[src/rtl/count_capture_fifo_pkg.sv]
// Shared constants and sizing helpers for the counter capture FIFO.
// WIDTH default is shared with the free-running counter that feeds it.
package count_capture_fifo_pkg;

    localparam int COUNT_WIDTH = 4;
    localparam int CAPTURE_DEPTH = 4;

    function automatic int ptr_width(input int depth);
        return $clog2(depth);
    endfunction

    // One extra bit so the occupancy can represent DEPTH itself.
    function automatic int occ_width(input int depth);
        return $clog2(depth) + 1;
    endfunction

endpackage

[src/rtl/count_capture_fifo_sync_fifo_core.sv]
// Synchronous FIFO core: storage, wrapping pointers and an occupancy counter.
// Full/empty come from the occupancy counter so pointers may wrap freely.
module sync_fifo_core
    import count_capture_fifo_pkg::*;
#(
    parameter int WIDTH = COUNT_WIDTH,
    parameter int DEPTH = CAPTURE_DEPTH
) (
    input  logic                        clock,
    input  logic                        reset,
    input  logic                        enq_req,
    input  logic [WIDTH-1:0]            enq_data,
    input  logic                        deq_ready,
    output logic                        deq_valid,
    output logic [WIDTH-1:0]            head_data,
    output logic [occ_width(DEPTH)-1:0] occupancy,
    output logic                        full,
    output logic                        enq_fire,
    output logic                        deq_fire
);

    localparam int PW = ptr_width(DEPTH);
    localparam int OW = occ_width(DEPTH);

    logic [WIDTH-1:0] mem [DEPTH];
    logic [PW-1:0]    head;
    logic [PW-1:0]    tail;

    // Handshake: a transfer happens on any rising edge where valid and ready
    // are both high; valid never depends on ready, and head data is held
    // stable while valid && !ready. An entry written this cycle is only
    // offered the next cycle (no enqueue-to-dequeue bypass).
    assign full      = (occupancy == OW'(DEPTH));
    assign deq_valid = (occupancy != '0);
    assign deq_fire  = deq_valid && deq_ready;
    assign enq_fire  = enq_req && (!full || deq_fire);
    assign head_data = mem[head];

    always_ff @(posedge clock) begin
        if (enq_fire) begin
            mem[tail] <= enq_data;
        end
    end

    always_ff @(posedge clock) begin
        if (!reset) begin
            head      <= '0;
            tail      <= '0;
            occupancy <= '0;
        end else begin
            if (enq_fire) begin
                tail <= tail + PW'(1);
            end
            if (deq_fire) begin
                head <= head + PW'(1);
            end
            if (enq_fire && !deq_fire) begin
                occupancy <= occupancy + OW'(1);
            end else if (deq_fire && !enq_fire) begin
                occupancy <= occupancy - OW'(1);
            end
        end
    end

endmodule

[src/rtl/count_capture_fifo.sv]
// Captures counter snapshots on a strobe into a FIFO drained via valid/ready,
// with occupancy reporting and a sticky flag for captures lost while full.
module count_capture_fifo
    import count_capture_fifo_pkg::*;
#(
    parameter int WIDTH = COUNT_WIDTH,
    parameter int DEPTH = CAPTURE_DEPTH
) (
    input  logic                        clock,
    input  logic                        reset,
    input  logic [WIDTH-1:0]            io_count,
    input  logic                        io_capture,
    input  logic                        io_deq_ready,
    output logic                        io_deq_valid,
    output logic [WIDTH-1:0]            io_deq_bits,
    output logic [occ_width(DEPTH)-1:0] io_entries,
    output logic                        io_overflow,
    input  logic                        io_clear_overflow
);

    logic             deq_valid;
    logic [WIDTH-1:0] head_data;
    logic             full;
    logic             enq_fire;
    logic             deq_fire;
    logic             drop;

    sync_fifo_core #(
        .WIDTH (WIDTH),
        .DEPTH (DEPTH)
    ) u_core (
        .clock     (clock),
        .reset     (reset),
        .enq_req   (io_capture),
        .enq_data  (io_count),
        .deq_ready (io_deq_ready),
        .deq_valid (deq_valid),
        .head_data (head_data),
        .occupancy (io_entries),
        .full      (full),
        .enq_fire  (enq_fire),
        .deq_fire  (deq_fire)
    );

    // A capture is lost only when full and the head is not leaving this cycle.
    assign drop = io_capture && full && !deq_fire;

    assign io_deq_valid = deq_valid;
    assign io_deq_bits  = deq_valid ? head_data : '0;

    // Setting wins over clearing so a drop in the clear cycle is never missed.
    always_ff @(posedge clock) begin
        if (!reset) begin
            io_overflow <= 1'b0;
        end else if (drop) begin
            io_overflow <= 1'b1;
        end else if (io_clear_overflow) begin
            io_overflow <= 1'b0;
        end
    end

endmodule

[config.mk]
export PLATFORM = asap7
export DESIGN_NAME = count_capture_fifo
export DESIGN_NICKNAME = d
export VERILOG_FILES = /design/src/rtl/count_capture_fifo_pkg.sv /design/src/rtl/count_capture_fifo_sync_fifo_core.sv /design/src/rtl/count_capture_fifo.sv
export SDC_FILE = /design/constraint.sdc
export NUM_CORES = 1
export LEC_CHECK = 0
export ABC_CLOCK_PERIOD_IN_PS = 420
export BUFFER_PORTS_ARGS = -buffer_cell BUFx2_ASAP7_75t_R
export CAP_MARGIN = 20
export CORE_MARGIN = 0.5
export CORE_UTILIZATION = 60
export CORNER = TC
export CTS_BUF_LIST = BUFx8_ASAP7_75t_R
export DETAILED_ROUTE_END_ITERATION = 10
export PLACE_DENSITY = 0.88
export SLEW_MARGIN = 0
export SYNTH_ARGS = -nofsm -noshare
export SYNTH_HDL_FRONTEND = slang
export SYNTH_SLANG_ARGS = --single-unit
[constraint.sdc]
# times in ps, capacitances in fF
create_clock -name clock -period 420 [get_ports clock]
set_input_delay 42 -clock clock [delete_from_list [all_inputs] [get_ports clock]]
set_output_delay 42 -clock clock [all_outputs]
set_load 2 [all_outputs]
[Word-level counts from Yosys, hierarchy flattened]
Memory sizes are Yosys's and may differ from the RTL's. A register that Yosys moved wholly into a read port is not among the register bits.
Cells that the tools add are included.
Cells by class
  $add $sub $neg: 4
  eq/ne operators: 1
  mux-type cells: 9
  reductions and logical operators: 13
Operators with widths (count)
  $logic_and 1x1->1: 6
  $mux 3: 2
  $add 2x1->2 const B: 2
  $mux 1: 4
  $mux 2: 2
  $mux 4: 1
  $reduce_bool 2->1: 2
  $add 3x1->3 const B: 1
  $eq 3x3->1 const B: 1
  $logic_not 1->1: 3
  $reduce_bool 3->1: 1
  $sub 3x1->3 const B: 1
  $logic_or 1x1->1: 1
Word-level totals
  register bits: 8
  memory bits (writable): 16
  bits of input ports: 9
  output and inout port bits: 9
  word-level logic and storage cells: 32
  memories: 1
Memory list
  u_core.mem: depth 4, bits a word 4, read ports 1, clocked after memory_dff 1, wr ports 1, line count_capture_fifo_sync_fifo_core.sv:25  | logic [WIDTH-1:0] mem [DEPTH];

[Logic depth before layout (Yosys ltp)]
Gate-level depths: netlist of the first run.
  depth after elaboration: 8
  gate-level depth with buffers: 8
  mapped depth without buffers: 7

[Modules after synthesis]
A second synthesis of the first run with hierarchy kept.
Unflattened totals
  cells, all modules: 165
  area, all modules: 19.785 um^2
By module, submodules not included
  sync_fifo_core: times used 1, cells an instance 155, area each 18.779 um^2, sequential area each 7.290 um^2
  count_capture_fifo: times used 1, cells an instance 10, area each 1.006 um^2, sequential area each 0.292 um^2

[Least setup slack after synthesis of the first run]
No wires, ideal clock.
  path kind: reg2reg
  start: register u_core.occupancy[0]
  end: register u_core.occupancy[2]
  library setup time: 21.2 ps
  arrival: 271.3 ps
  required time: 398.8 ps
  setup slack: 127.5 ps
  stages on the path, launching flop included: 8
  path buffers: 0
  period minus slack after synthesis: 292.5 ps
  path through: DFFHQNx1 > NAND2x2 > OAI21x1 > AO21x1 > FAx1 > NOR3x1 > OA33x2 > AOI21x1
On the way
  cells in the longest elaborated chain, start to end: 7
  elaborated cells between the ends (all ways): 15
  those cells by class: add/sub: 2; eq/ne: 1; mux: 2; reduce/logical: 10
RTL lines
  from (decl): line count_capture_fifo_sync_fifo_core.sv:16  | output logic [occ_width(DEPTH)-1:0] occupancy,
  from (signal assigned): line count_capture_fifo_sync_fifo_core.sv:58  | occupancy <= occupancy + OW'(1);
  from (signal assigned): line count_capture_fifo_sync_fifo_core.sv:60  | occupancy <= occupancy - OW'(1);
  parallel branches: the longest is 7 deep, another holds $sub 3x1->3
Several ways; the timed one is not identified. The select of a mux whose other input is x is not followed.
A chain may end at the register's enable or synchronous reset.

[Worst setup path after layout of the first run]
  start: register u_core.occupancy[1]
  end: register u_core.occupancy[1]
Same word-level chain as after synthesis.

==> results of run 1 <==
-- worst paths after layout --
check                                endpoint
max reg2reg  u_core.occupancy[1]$_SDFFE_PN0P_
max          u_core.occupancy[1]$_SDFFE_PN0P_
min reg2reg        u_core.mem[2][1]$_DFFE_PP_
min          u_core.occupancy[0]$_SDFFE_PN0P_
-- cell type report --
type	count	share of cell area, %
inverters	22	4.34
multi-input cells	97	47.9
clock buffers	3	2.37
flip-flops and latches	26	34.2
repair buffers	17	5.60
well taps	42	5.53
-- cells in the mapped netlist, drive strengths merged (3+ instances only) --
| master | instances | share of area, % |
|---|---|---|
| AOI21 | 4 | 2.3 |
| NOR2 | 13 | 5.6 |
| NOR3 | 3 | 2.4 |
| BUF | 9 | 5.3 |
| DFFHQN | 26 | 37 |
| AO21 | 18 | 8.3 |
| OA211 | 13 | 7.5 |
| INV | 22 | 4.8 |
| AND2 | 3 | 1.3 |
| OA21 | 8 | 4.0 |
| NAND2 | 11 | 5.6 |
| AND3 | 10 | 4.9 |
-- per-stage QoR --
stage	utilization [%]	cells	cell area, µm²
after floorplan	-	154	20.2
after global placement	66.6	204	21.6
after detailed placement	66.6	204	21.6
after CTS	68.2	207	22.1
after global routing	68.2	207	22.1
final	68.2	207	22.1
-- layer usage --
| layer | part of all wire [%] | global-route usage, % | vias to the layer above | routed length, µm |
|---|---|---|---|---|
| M2 | 41 | 18.0 | 675 | 113 |
| M1 | - | - | 533 | - |
| M3 | 51 | 18.3 | 52 | 143 |
| M4 | 6.5 | 2.20 | 6 | 18 |
| M5 | 1.1 | 1.20 | 0 | 3 |
| M7 | 0 | 0 | - | 0 |
| M6 | 0 | 0 | 0 | 0 |
-- flip-flops by register name (all words and copies together), names as in the netlist, named ones only --
signal            cells
u_core.mem           16
u_core.occupancy      3
u_core.head           2
u_core.tail           2
io_overflow           1
-- cells by family after synthesis --
family / Yosys count
AND/OR/NAND/NOR: 46
AO/OA/AOI/OAI: 47
flip-flops: 26
adder cells (fa/ha/maj): 1
buffers and inverters: 31
XOR/XNOR: 3
-- cells in the final DEF, fill, tap and decap left out, types with 2 or more instances in the layout --
cell and n:
AND3x1 9, BUFx8 3, BUFx2 17, AOI21x1 4
OAI21x1 2, NAND2x1 8, OA21x2 8, INVx1 22
NOR2x1 13, AO21x2 7, AO21x1 11, AND2x2 3
NAND2x2 3, NOR3x1 3, DFFHQNx1 26, OA211x2 13
-- report_power, final --
part           internal (mW)  total, mW  switching [mW]
clock network         0.0245     0.0453          0.0208
registers              0.123      0.151          0.0275
logic                 0.0806      0.151          0.0706
total                  0.228      0.347           0.119
==> metrics, run 1 <==
combinational family with the most area after synthesis=compound AO/OA/AOI/OAI gates; CP Max Fanout=8; # Max-Cap Violations=0; die height=slightly below 7 µm; hold-fix buffer count after cts=0; maximum frequency from static timing analysis=between 3000 and 4000 MHz; critical path's largest stage delay=84 ps; post-CTS sizing=0; origin of the worst setup path=u_core.occupancy[1]$_SDFFE_PN0P_; category of the worst setup path capture point=register; count of pins over their slew limit=0; post-CTS clock slew at the launch and capture registers of the worst setup and hold paths=17 ps; CTS sink count=26; count of state elements after synthesis=26; worst hold path startpoint=reset; violation count after the first detailed-route iteration=24; min-delay worst type=in -> reg; Critical Path Start Type=register; count of port buffers added during placement=17; portion of the clock cycle consumed by the worst path in the final layout=75.6%; number of diodes added for antenna fixing=0; Simple-Gate Fraction of Synth Area=24.0%; wire length after detailed routing=278 µm; synthesized-area fraction occupied by xor and xnor cells=under 10%; slew at the pin with the worst max-slew slack=133 ps; Routed WL per cell=1.34 µm; worst hold path stage count=2; overall power consumption=347 µW; launch point of the worst reg-to-reg path=u_core.occupancy[1]$_SDFFE_PN0P_; I/O pins=18; final worst hold slack=20.7 ps; Global Route Usage Sum=8.21%; Placement Setup Slack=104 ps; run status=completed; post-CTS repair timing setup buffer count=0; vias in the first global route=about 1.2k; Worst Path Arrival=350 ps; register area=7.58 µm²; Die Footprint=46.3 µm²; ys flop type=DFFHQNx1; setup slack after layout=about 100 ps; total area of multi-input combinational cells=~11 µm²; share of flip-flops with an asynchronous set or reset=0%; synthesized net count=164; TritonRoute pass-1 iters=2; Syn Std Cell Area=20.2 µm²; Core Region=about 32 µm²; Die X=6.81 µm; post-synthesis sequential area ratio=37.5%; half-perimeter wire length after placement=218 µm; starting density of the core=just over 60%; number of buffers added by the clock tree synthesis step=3; placer congestion estimate=0.482; Clock Tree Buf Depth=2; H-Tree Level Count=1; Max stage delay cell, worst path=DFFHQNx1; Filler Cells Inserted=about 150; Synth warnings=1; critical path buffer and inverter count=0; cell count along the critical path=6; leakage dissipation=around 18 nW; CP delay by family, top=simple AND/OR/NAND/NOR gates; syn avg cell area=between 0.1 and 0.15 µm²; worst ir drop on vdd=10.6 mV; CP Class=reg -> reg; complex-gate fraction of the synthesized area=25.0%; endpoints failing hold=0; Std-Cell Rows=21; global-route wire length before repair=477 µm; maximum clock skew at final layout=2.39 ps; required arrival time at the worst endpoint=452 ps; time the worst path needs with I/O delays and setup=317 ps; post-synthesis share of cell area spent on full adders, half adders and majority gates=1.01%; remaining global-route overflow=0; areal power density over the cells=15,700 mW/mm²; clock tree from TritonCTS=done; Area Growth Syn to Fin=9.44%; RSZ-0062 raised after global routing=no; aggregate negative setup slack=0 ps; post-detailed-route DRC marker count=0; maximum number of pins on one net before global-route repair=17; later-pin clock latency in the skew report=~46 ps; cell-by-cell trace of the critical path=NAND2x2 -> OAI21x1 -> AO21x1 -> FAx1 -> OR4x1 -> AOI221x1; share of layout cells above drive strength 1=between 30% and 40%; number of routed nets with antenna violations=0; via/cell ratio=just over 6; Netlist cell types=31; worst reg-to-reg path cell count=6; Root Driver=BUFx8; flop-to-flop setup slack=103 ps; final setup fails=0; fin nets=177; number of vias in the routed layout=1,266; relative max-transition margin=58.5%; Post-Synthesis Cells=154
(Power assumes the default switching activity.)
==> inputs of run 2 (changes only) <==
- ABC_CLOCK_PERIOD_IN_PS: 420 -> 260
- CORE_UTILIZATION: 60 -> 54
- PLACE_DENSITY: 0.88 -> 0.84
- clock period: 420 -> 260 ps (I/O delays scaled with it)
==> run 2 against run 1 <==
The run now ends with setup timing unresolved. Critical path depth stayed put. Worst setup slack worse by 110 ps. First-iteration DRC count grew 13%. Clock-buffer cell count stayed put. Cell count increased by 11%. Via count up 5.7%. Worst hold slack got worse by 18 ps. Sequential power is 52% higher. Clock power rose by 74%. Combinational power rose by 110%. Highest routed layer unchanged.
==> metrics, run 2 (same netlist as run 1, synthesis figures left out) <==
H-Tree Level Count=1 (unchanged); Clock Tree Buf Depth=2 (unchanged); Area Growth Syn to Fin=18.7% (was 9.44%); GR M4 Demand/Resource=2.02% (was 2.20%); setup slack after layout=-5.45 ps (was 103 ps); category of the worst setup path capture point=register (unchanged); maximum number of pins on one net before global-route repair=17 (unchanged); number of routed nets with antenna violations=0 (unchanged); worst hold path startpoint=reset (unchanged); portion of the clock cycle consumed by the worst path in the final layout=102% (was 75.6%); hold endpoint=u_core.tail[0]$_SDFFE_PN0P_ (was u_core.occupancy[0]$_SDFFE_PN0P_); Worst Path Arrival=299 ps (was 350 ps); worst reg-to-reg path cell count=6 (unchanged); Core Region=35.9 µm² (was 32.5 µm²); register area=7.60 µm² (was 7.58 µm²); count of pins over their slew limit=0 (unchanged); M3 GRT Util=18.6% (was 18.3%); Root Driver=BUFx8 (unchanged); most used cells in the layout excluding fill and tap cells=25 x DFFHQNx1, 22 x INVx1, 19 x BUFx3 (was 26 x DFFHQNx1, 22 x INVx1, 17 x BUFx2); run status=complete, but fails checks (was completed); post-CTS clock slew at the launch and capture registers of the worst setup and hold paths=18 ps (was 17 ps); most common cell after layout, fill and taps aside=DFFHQNx1 (unchanged); Placement Setup Slack=-10.5 ps (was 104 ps); post-detailed-route DRC marker count=0 (unchanged); total area of multi-input combinational cells=10.6 µm² (unchanged); areal power density over the cells=25,900 mW/mm² (was 15,700 mW/mm²); TritonRoute pass-1 iters=3 (was 2); M3 wirelength from detailed routing=168 µm (was 143 µm); maximum frequency from static timing analysis=3770 MHz (was 3150 MHz); global-route wire length before repair=519 µm (was 477 µm); placer congestion estimate=0.492 (was 0.482); violations in the final reports=setup timing; Global Route Usage Sum=8.19% (was 8.21%); half-perimeter wire length after placement=251 µm (was 218 µm); clock tree from TritonCTS=done (unchanged); later-pin clock latency in the skew report=46 ps (about the same); die height=7.12 µm (was 6.81 µm); remaining global-route overflow=0 (unchanged); via/cell ratio=5.82 (was 6.12); count of port buffers added during placement=17 (unchanged); min-delay worst type=in -> reg (unchanged); busiest layer in global routing=M3 (unchanged); relative max-transition margin=77.3% (was 58.5%); number of buffers added by the clock tree synthesis step=3 (unchanged); Routed WL per cell=1.33 µm (was 1.34 µm); Routed M4 length=17 µm (was 18 µm); flop-to-flop setup slack=-5 ps (was 103 ps); destination of the worst register-to-register timing path=u_core.occupancy[1]$_SDFFE_PN0P_ (unchanged); Filler Cells Inserted=186 (was 149); number of diodes added for antenna fixing=0 (unchanged); time the worst path needs with I/O delays and setup=265 ps (was 317 ps); detailed-routing wirelength on M2=113 µm (unchanged); launch point of the worst reg-to-reg path=u_core.occupancy[0]$_SDFFE_PN0P_ (was u_core.occupancy[1]$_SDFFE_PN0P_); vias in the first global route=1,340 (was 1,176); aggregate negative setup slack=-9.87 ps (was 0 ps); worst ir drop on vdd=6.99 mV (was 10.6 mV); # Max-Cap Violations=0 (unchanged); starting density of the core=56.3% (was 62.4%); slew at the pin with the worst max-slew slack=72.7 ps (was 133 ps); number of vias in the routed layout=1,338 (was 1,266); Die X=7.12 µm (was 6.81 µm); worst hold path stage count=2 (unchanged); required arrival time at the worst endpoint=293 ps (was 452 ps); post-CTS sizing=0 (unchanged); CP Class=reg -> reg (unchanged); overall power consumption=622 µW (was 347 µW); final setup fails=2 (was 0); RSZ-0062 raised after global routing=yes (was no); endpoints failing hold=0 (unchanged); Std-Cell Rows=22 (was 21); register with the highest flop count=u_core.mem (unchanged); CTS sink count=26 (unchanged); maximum clock skew at final layout=1.88 ps (was 2.39 ps); largest registers in the final layout=u_core.mem (16), u_core.occupancy (3) (unchanged); CP Max Fanout=3 (was 8); Critical Path Start Type=register (unchanged); violation count after the first detailed-route iteration=27 (was 24); GR Layer Usage M2=16.1% (was 18.0%); leakage dissipation=21.0 nW (was 18.0 nW); share of layout cells above drive strength 1=44.6% (was 37.0%); fin nets=197 (was 177); wire length after detailed routing=307 µm (was 278 µm); Die Footprint=50.7 µm² (was 46.3 µm²); I/O pins=18 (unchanged); max FFs per register=16 (unchanged)
[run 2: changes by cell type in the layout (fill, tap and decap cells not counted), sizes merged]
| cell | previous run | this run |
|---|---|---|
| BUF | 20 | 40 |
| INV | 22 | 23 |
[run 2: worst max-delay path by stage]
stage | from | end | slack, ps | cells past startpoint
floorplan | u_core.occupancy[0]$_SDFFE_PN0P_ | u_core.occupancy[2]$_SDFFE_PN0P_ | -28 | 7
global placement | u_core.occupancy[1]$_SDFFE_PN0P_ | u_core.occupancy[2]$_SDFFE_PN0P_ | -6 | 7
detailed placement | u_core.occupancy[0]$_SDFFE_PN0P_ | u_core.occupancy[2]$_SDFFE_PN0P_ | -10 | 7
CTS | u_core.occupancy[0]$_SDFFE_PN0P_ | u_core.occupancy[1]$_SDFFE_PN0P_ | -8 | 6
global route | u_core.occupancy[0]$_SDFFE_PN0P_ | u_core.occupancy[1]$_SDFFE_PN0P_ | -14 | 6
finish | u_core.occupancy[0]$_SDFFE_PN0P_ | u_core.occupancy[1]$_SDFFE_PN0P_ | -5 | 6
[run 2: worst max-delay path: stages (launching register included)]
cell and delay (ps):
DFFHQNx2 69, BUFx3 28, NAND3x2 15, AO21x1 27, FAx1 54, OR4x1 43, AOI221x1 15
[run 2: repair_timing]
action,CTS,global route
hold buffers,0,1
gates cloned,0,0
endpoints found under the hold margin,0,1
endpoints found under the setup margin,2,6
setup buffers,1,0
pin swaps,1,2
[run 2: layer usage]
metal	vias to the layer above	part of all wire [%]
M4	12	5.5
M7	-	0
M1	574	-
M5	0	2.3
M2	701	37
M3	51	55
M6	0	0
[run 2: metrics by stage]
step           utilization (%)  hold WS (ps)  instance area [µm²]  cells
3_3_place_gp              64.8          51.3                 23.3    224
3_5_place_dp              64.8          51.6                 23.3    224
5_1_grt                   66.9          1.89                 24.0    230
4_1_cts                   66.7         0.299                 24.0    229
2_1_floorplan                -          26.4                 20.3    154
6_report                  66.9          2.36                 24.0    230
[run 2: layout make-up]
class / instances / area share [%]
Clock inverter: 1 / 0.303
Multi-Input combinational cell: 97 / 44.2
Inverter: 22 / 4.00
Tap cell: 44 / 5.34
Clock buffer: 3 / 2.18
Timing Repair Buffer: 37 / 12.4
Sequential cell: 26 / 31.6
[run 2: where the power goes]
| group | internal (mW) | switching (mW) | total (mW) |
|---|---|---|---|
| Combinational | 0.172 | 0.142 | 0.314 |
| Sequential | 0.199 | 0.0293 | 0.229 |
| Clock | 0.0411 | 0.0378 | 0.0789 |
==> inputs of run 3 (changes only) <==
- ABC_AREA: unset -> 1
- CAP_MARGIN: 20 -> unset
==> run 3 against run 2 <==
The run still ends with setup timing unresolved. Global-route usage is 0.26 points lower. Via count down 3.2%. First-iteration DRC count rose by 44%. Die area shrank 5.0%. Power increased by 4.3%. Area after synthesis decreased by 5.8%. Clock power rose by 12%. Sequential share of layout area up 1.5 points. Clock skew is 0.087 ps lower. Critical path depth rose by 4. Worst setup slack gained 3.8 ps. Combinational power increased by 4%. Largest cell class unchanged.
==> metrics, run 3 <==
H-Tree Level Count=1 (unchanged); maximum frequency from static timing analysis=3820 MHz (was 3770 MHz); post-detailed-route DRC marker count=0 (unchanged); cell area reported after detailed placement=21.6 µm² (was 23.3 µm²); # Max-Cap Violations=0 (unchanged); Filler Cells Inserted=185 (was 186); total area of multi-input combinational cells=9.32 µm² (was 10.6 µm²); number of vias in the routed layout=1,295 (was 1,338); leading area contributor after synthesis=DFFHQNx1 (unchanged); largest registers in the final layout=u_core.mem (16), u_core.occupancy (3) (unchanged); overall power consumption=648 µW (was 622 µW); violation count after the first detailed-route iteration=39 (was 27); number of buffers added by the clock tree synthesis step=3 (unchanged); critical path's largest stage delay=72 ps (was 69 ps); global-route wire length before repair=502 µm (was 519 µm); run status=complete, but fails checks (unchanged); commonest cells in the netlist=33 x INVx1, 26 x DFFHQNx1, 23 x NAND2x1, 23 x OAI21x1, 16 x AO21x1 (was 26 x DFFHQNx1, 22 x INVx1, 13 x NOR2x1, 13 x OA211x2, 11 x AO21x1); Worst Path Arrival=297 ps (was 299 ps); count of state elements after synthesis=26 (unchanged); CTS sink count=26 (unchanged); Area Growth Syn to Fin=20.2% (was 18.7%); maximum number of pins on one net before global-route repair=15 (was 17); later-pin clock latency in the skew report=46 ps (about the same); starting density of the core=57.1% (was 56.3%); remaining global-route overflow=0 (unchanged); violations in the final reports=setup timing (unchanged); Root Driver=BUFx8 (unchanged); Die Footprint=48.2 µm² (was 50.7 µm²); slew at the pin with the worst max-slew slack=92.6 ps (was 72.7 ps); half-perimeter wire length after placement=215 µm (was 251 µm); Placement Setup Slack=-1.25 ps (was -10.5 ps); vias in the first global route=1,288 (was 1,340); Global Route Usage Sum=7.93% (was 8.19%); worst ir drop on vdd=17.0 mV (was 6.99 mV); die height=6.94 µm (was 7.12 µm); worst hold path stage count=3 (was 2); RSZ-0062 raised after global routing=yes (unchanged); required arrival time at the worst endpoint=295 ps (was 293 ps); fin nets=198 (was 197); worst reg-to-reg path cell count=10 (was 6); most used cells in the layout excluding fill and tap cells=32 x INVx1, 25 x DFFHQNx1, 23 x OAI21x1 (was 25 x DFFHQNx1, 22 x INVx1, 19 x BUFx3); Core Region=33.4 µm² (was 35.9 µm²); post-CTS clock slew at the launch and capture registers of the worst setup and hold paths=18 ps (about the same); final cell count without fillers=229 (was 230); CP Max Fanout=2 (was 3); post-synthesis sequential area ratio=39.8% (was 37.5%); Post-Synthesis Cells=159 (was 154); placer congestion estimate=0.474 (was 0.492); Max stage delay cell, worst path=DFFHQNx2 (unchanged); setup slack after layout=-1.68 ps (was -5.45 ps); number of routed nets with antenna violations=0 (unchanged); Critical Path Start Type=register (unchanged); synth top area cells=DFFHQNx1 40%, OAI21x1 14%, NAND2x1 11%, INVx1 7.6%, AO21x1 7.3% (was DFFHQNx1 37%, OA211x2 7.5%, NOR2x1 5.6%, AO21x1 4.8%, INVx1 4.8%); clock tree from TritonCTS=done (unchanged); most frequently used cell type in the post-synthesis netlist=INVx1 (was DFFHQNx1); areal power density over the cells=28,300 mW/mm² (was 25,900 mW/mm²); Clock Tree Buf Depth=2 (unchanged); count of pins over their slew limit=0 (unchanged); register with the highest flop count=u_core.mem (unchanged); most common cell after layout, fill and taps aside=INVx1 (was DFFHQNx1); maximum clock skew at final layout=1.79 ps (was 1.88 ps); count of port buffers added during placement=17 (unchanged); share of layout cells above drive strength 1=23.5% (was 44.6%); CP most frequent cell=NOR2x1; Yosys top cell area share=39.8% (was 37.5%); number of diodes added for antenna fixing=0 (unchanged); Synth warnings=1 (unchanged); portion of the clock cycle consumed by the worst path in the final layout=101% (was 102%); time the worst path needs with I/O delays and setup=262 ps (was 265 ps); register area=7.60 µm² (unchanged); cell total after placement=220 (was 224); cell-by-cell trace of the critical path=BUFx6f -> AOI21x1 -> NOR2x1 -> INVx2 -> FAx1 -> BUFx3 -> OAI21x1 -> NAND2x1 -> AND2x2 -> NOR2x1 (was BUFx3 -> NAND3x2 -> AO21x1 -> FAx1 -> OR4x1 -> AOI221x1); min-delay worst type=in -> reg (unchanged); category of the worst setup path capture point=register (unchanged); I/O pins=18 (unchanged); CP Class=reg -> reg (unchanged); max FFs per register=16 (unchanged); Std-Cell Rows=21 (was 22); wire length after detailed routing=289 µm (was 307 µm); endpoints failing hold=0 (unchanged); via/cell ratio=5.66 (was 5.82); ys flop type=DFFHQNx1 (unchanged); final std cell area, no fill=22.9 µm² (was 24.0 µm²); Die X=6.94 µm (was 7.12 µm); Syn Std Cell Area=19.1 µm² (was 20.2 µm²); syn avg cell area=0.120 µm² (was 0.131 µm²); TritonRoute pass-1 iters=2 (was 3); leakage dissipation=18.5 nW (was 21.0 nW); relative max-transition margin=71.1% (was 77.3%); Netlist cell types=17 (was 31); share of flip-flops with an asynchronous set or reset=0% (unchanged); final setup fails=1 (was 2); Routed WL per cell=1.26 µm (was 1.33 µm); synthesized net count=169 (was 164)
==> run 3: changes by cell type after synthesis, sizes merged, moves of 8 or more <==
cell / change
OAI21: +21
NOR2: -8
INV: +12
OA211: -13
NAND2: +12
==> run 3: worst paths after layout <==
kind                                                        from                               end  slack [ps]
worst min register to register        u_core.mem[1][2]$_DFFE_PP_        u_core.mem[1][2]$_DFFE_PP_          69
worst min-delay path                           io_clear_overflow          io_overflow$_SDFFE_PN0P_           8
worst max register to register  u_core.occupancy[2]$_SDFFE_PN0P_  u_core.occupancy[2]$_SDFFE_PN0P_          -2
worst max-delay path            u_core.occupancy[2]$_SDFFE_PN0P_  u_core.occupancy[2]$_SDFFE_PN0P_          -2
==> run 3: report_power, final <==
| group | total, mW | internal, mW | leakage [nW] | switching [mW] |
|---|---|---|---|---|
| sequential | 0.234 | 0.202 | 5.96 | 0.0320 |
| combinational | 0.326 | 0.154 | 11.6 | 0.172 |
| clock | 0.0885 | 0.0523 | 0.955 | 0.0362 |
| total | 0.648 | 0.408 | 18.5 | 0.240 |
==> run 3: cell type report <==
type	count	area share, %
Tap cell	42	5.35
Multi-Input combinational cell	93	40.7
Inverter	34	6.81
Sequential cell	26	33.2
Timing Repair Buffer	30	10.9
Clock buffer	4	3.06
==> run 3: logic make-up (layout without fill, tap and decap cells) <==
group           after synthesis  after routing  synth area share [%]
buf+inv                      40             68                  11.9
flops                        26             26                  39.8
fa+ha+maj                     1              1                  1.07
compound gates               47             47                  26.2
simple gates                 45             45                  21.0
==> run 3: timing repair <==
item,in CTS,in global routing
pin swaps,7,6
resized for setup,1,3
endpoints found under the setup margin,5,5
setup buffers,4,1
hold buffers,0,0
==> run 3: routing by layer <==
layer  up-vias  part of all wire (%)  wire length [µm]  global-route usage (%)
M3          55                    53               152                    17.3
M5           0                   1.7                 5                    2.43
M6           0                     0                 0                       0
M2         673                    40               117                    17.2
M1         552                     -                 -                       -
M7           -                     0                 0                       0
M4          15                   4.2                12                    1.55
==> run 3: through the flow <==
step                      hold slack, ps  setup TNS [ps]  utilization, %
after CTS                           8.15           -4.43            68.1
after detailed placement            55.4           -1.25            64.6
final                               8.23           -1.68            68.6
after global routing                9.08           -10.1            68.6
after floorplan                     42.4           -71.6               -
after global placement              54.5               0            64.6
==> run 3: critical path: cells and delay by family, from the launching register on <==
family / cells / cell delay [ps]
DFF: 1 / 72
and+or+nand+nor: 4 / 69
buffers and inverters: 3 / 64
AOI/OAI and AO/OA: 2 / 23
adders and majority gates: 1 / 21
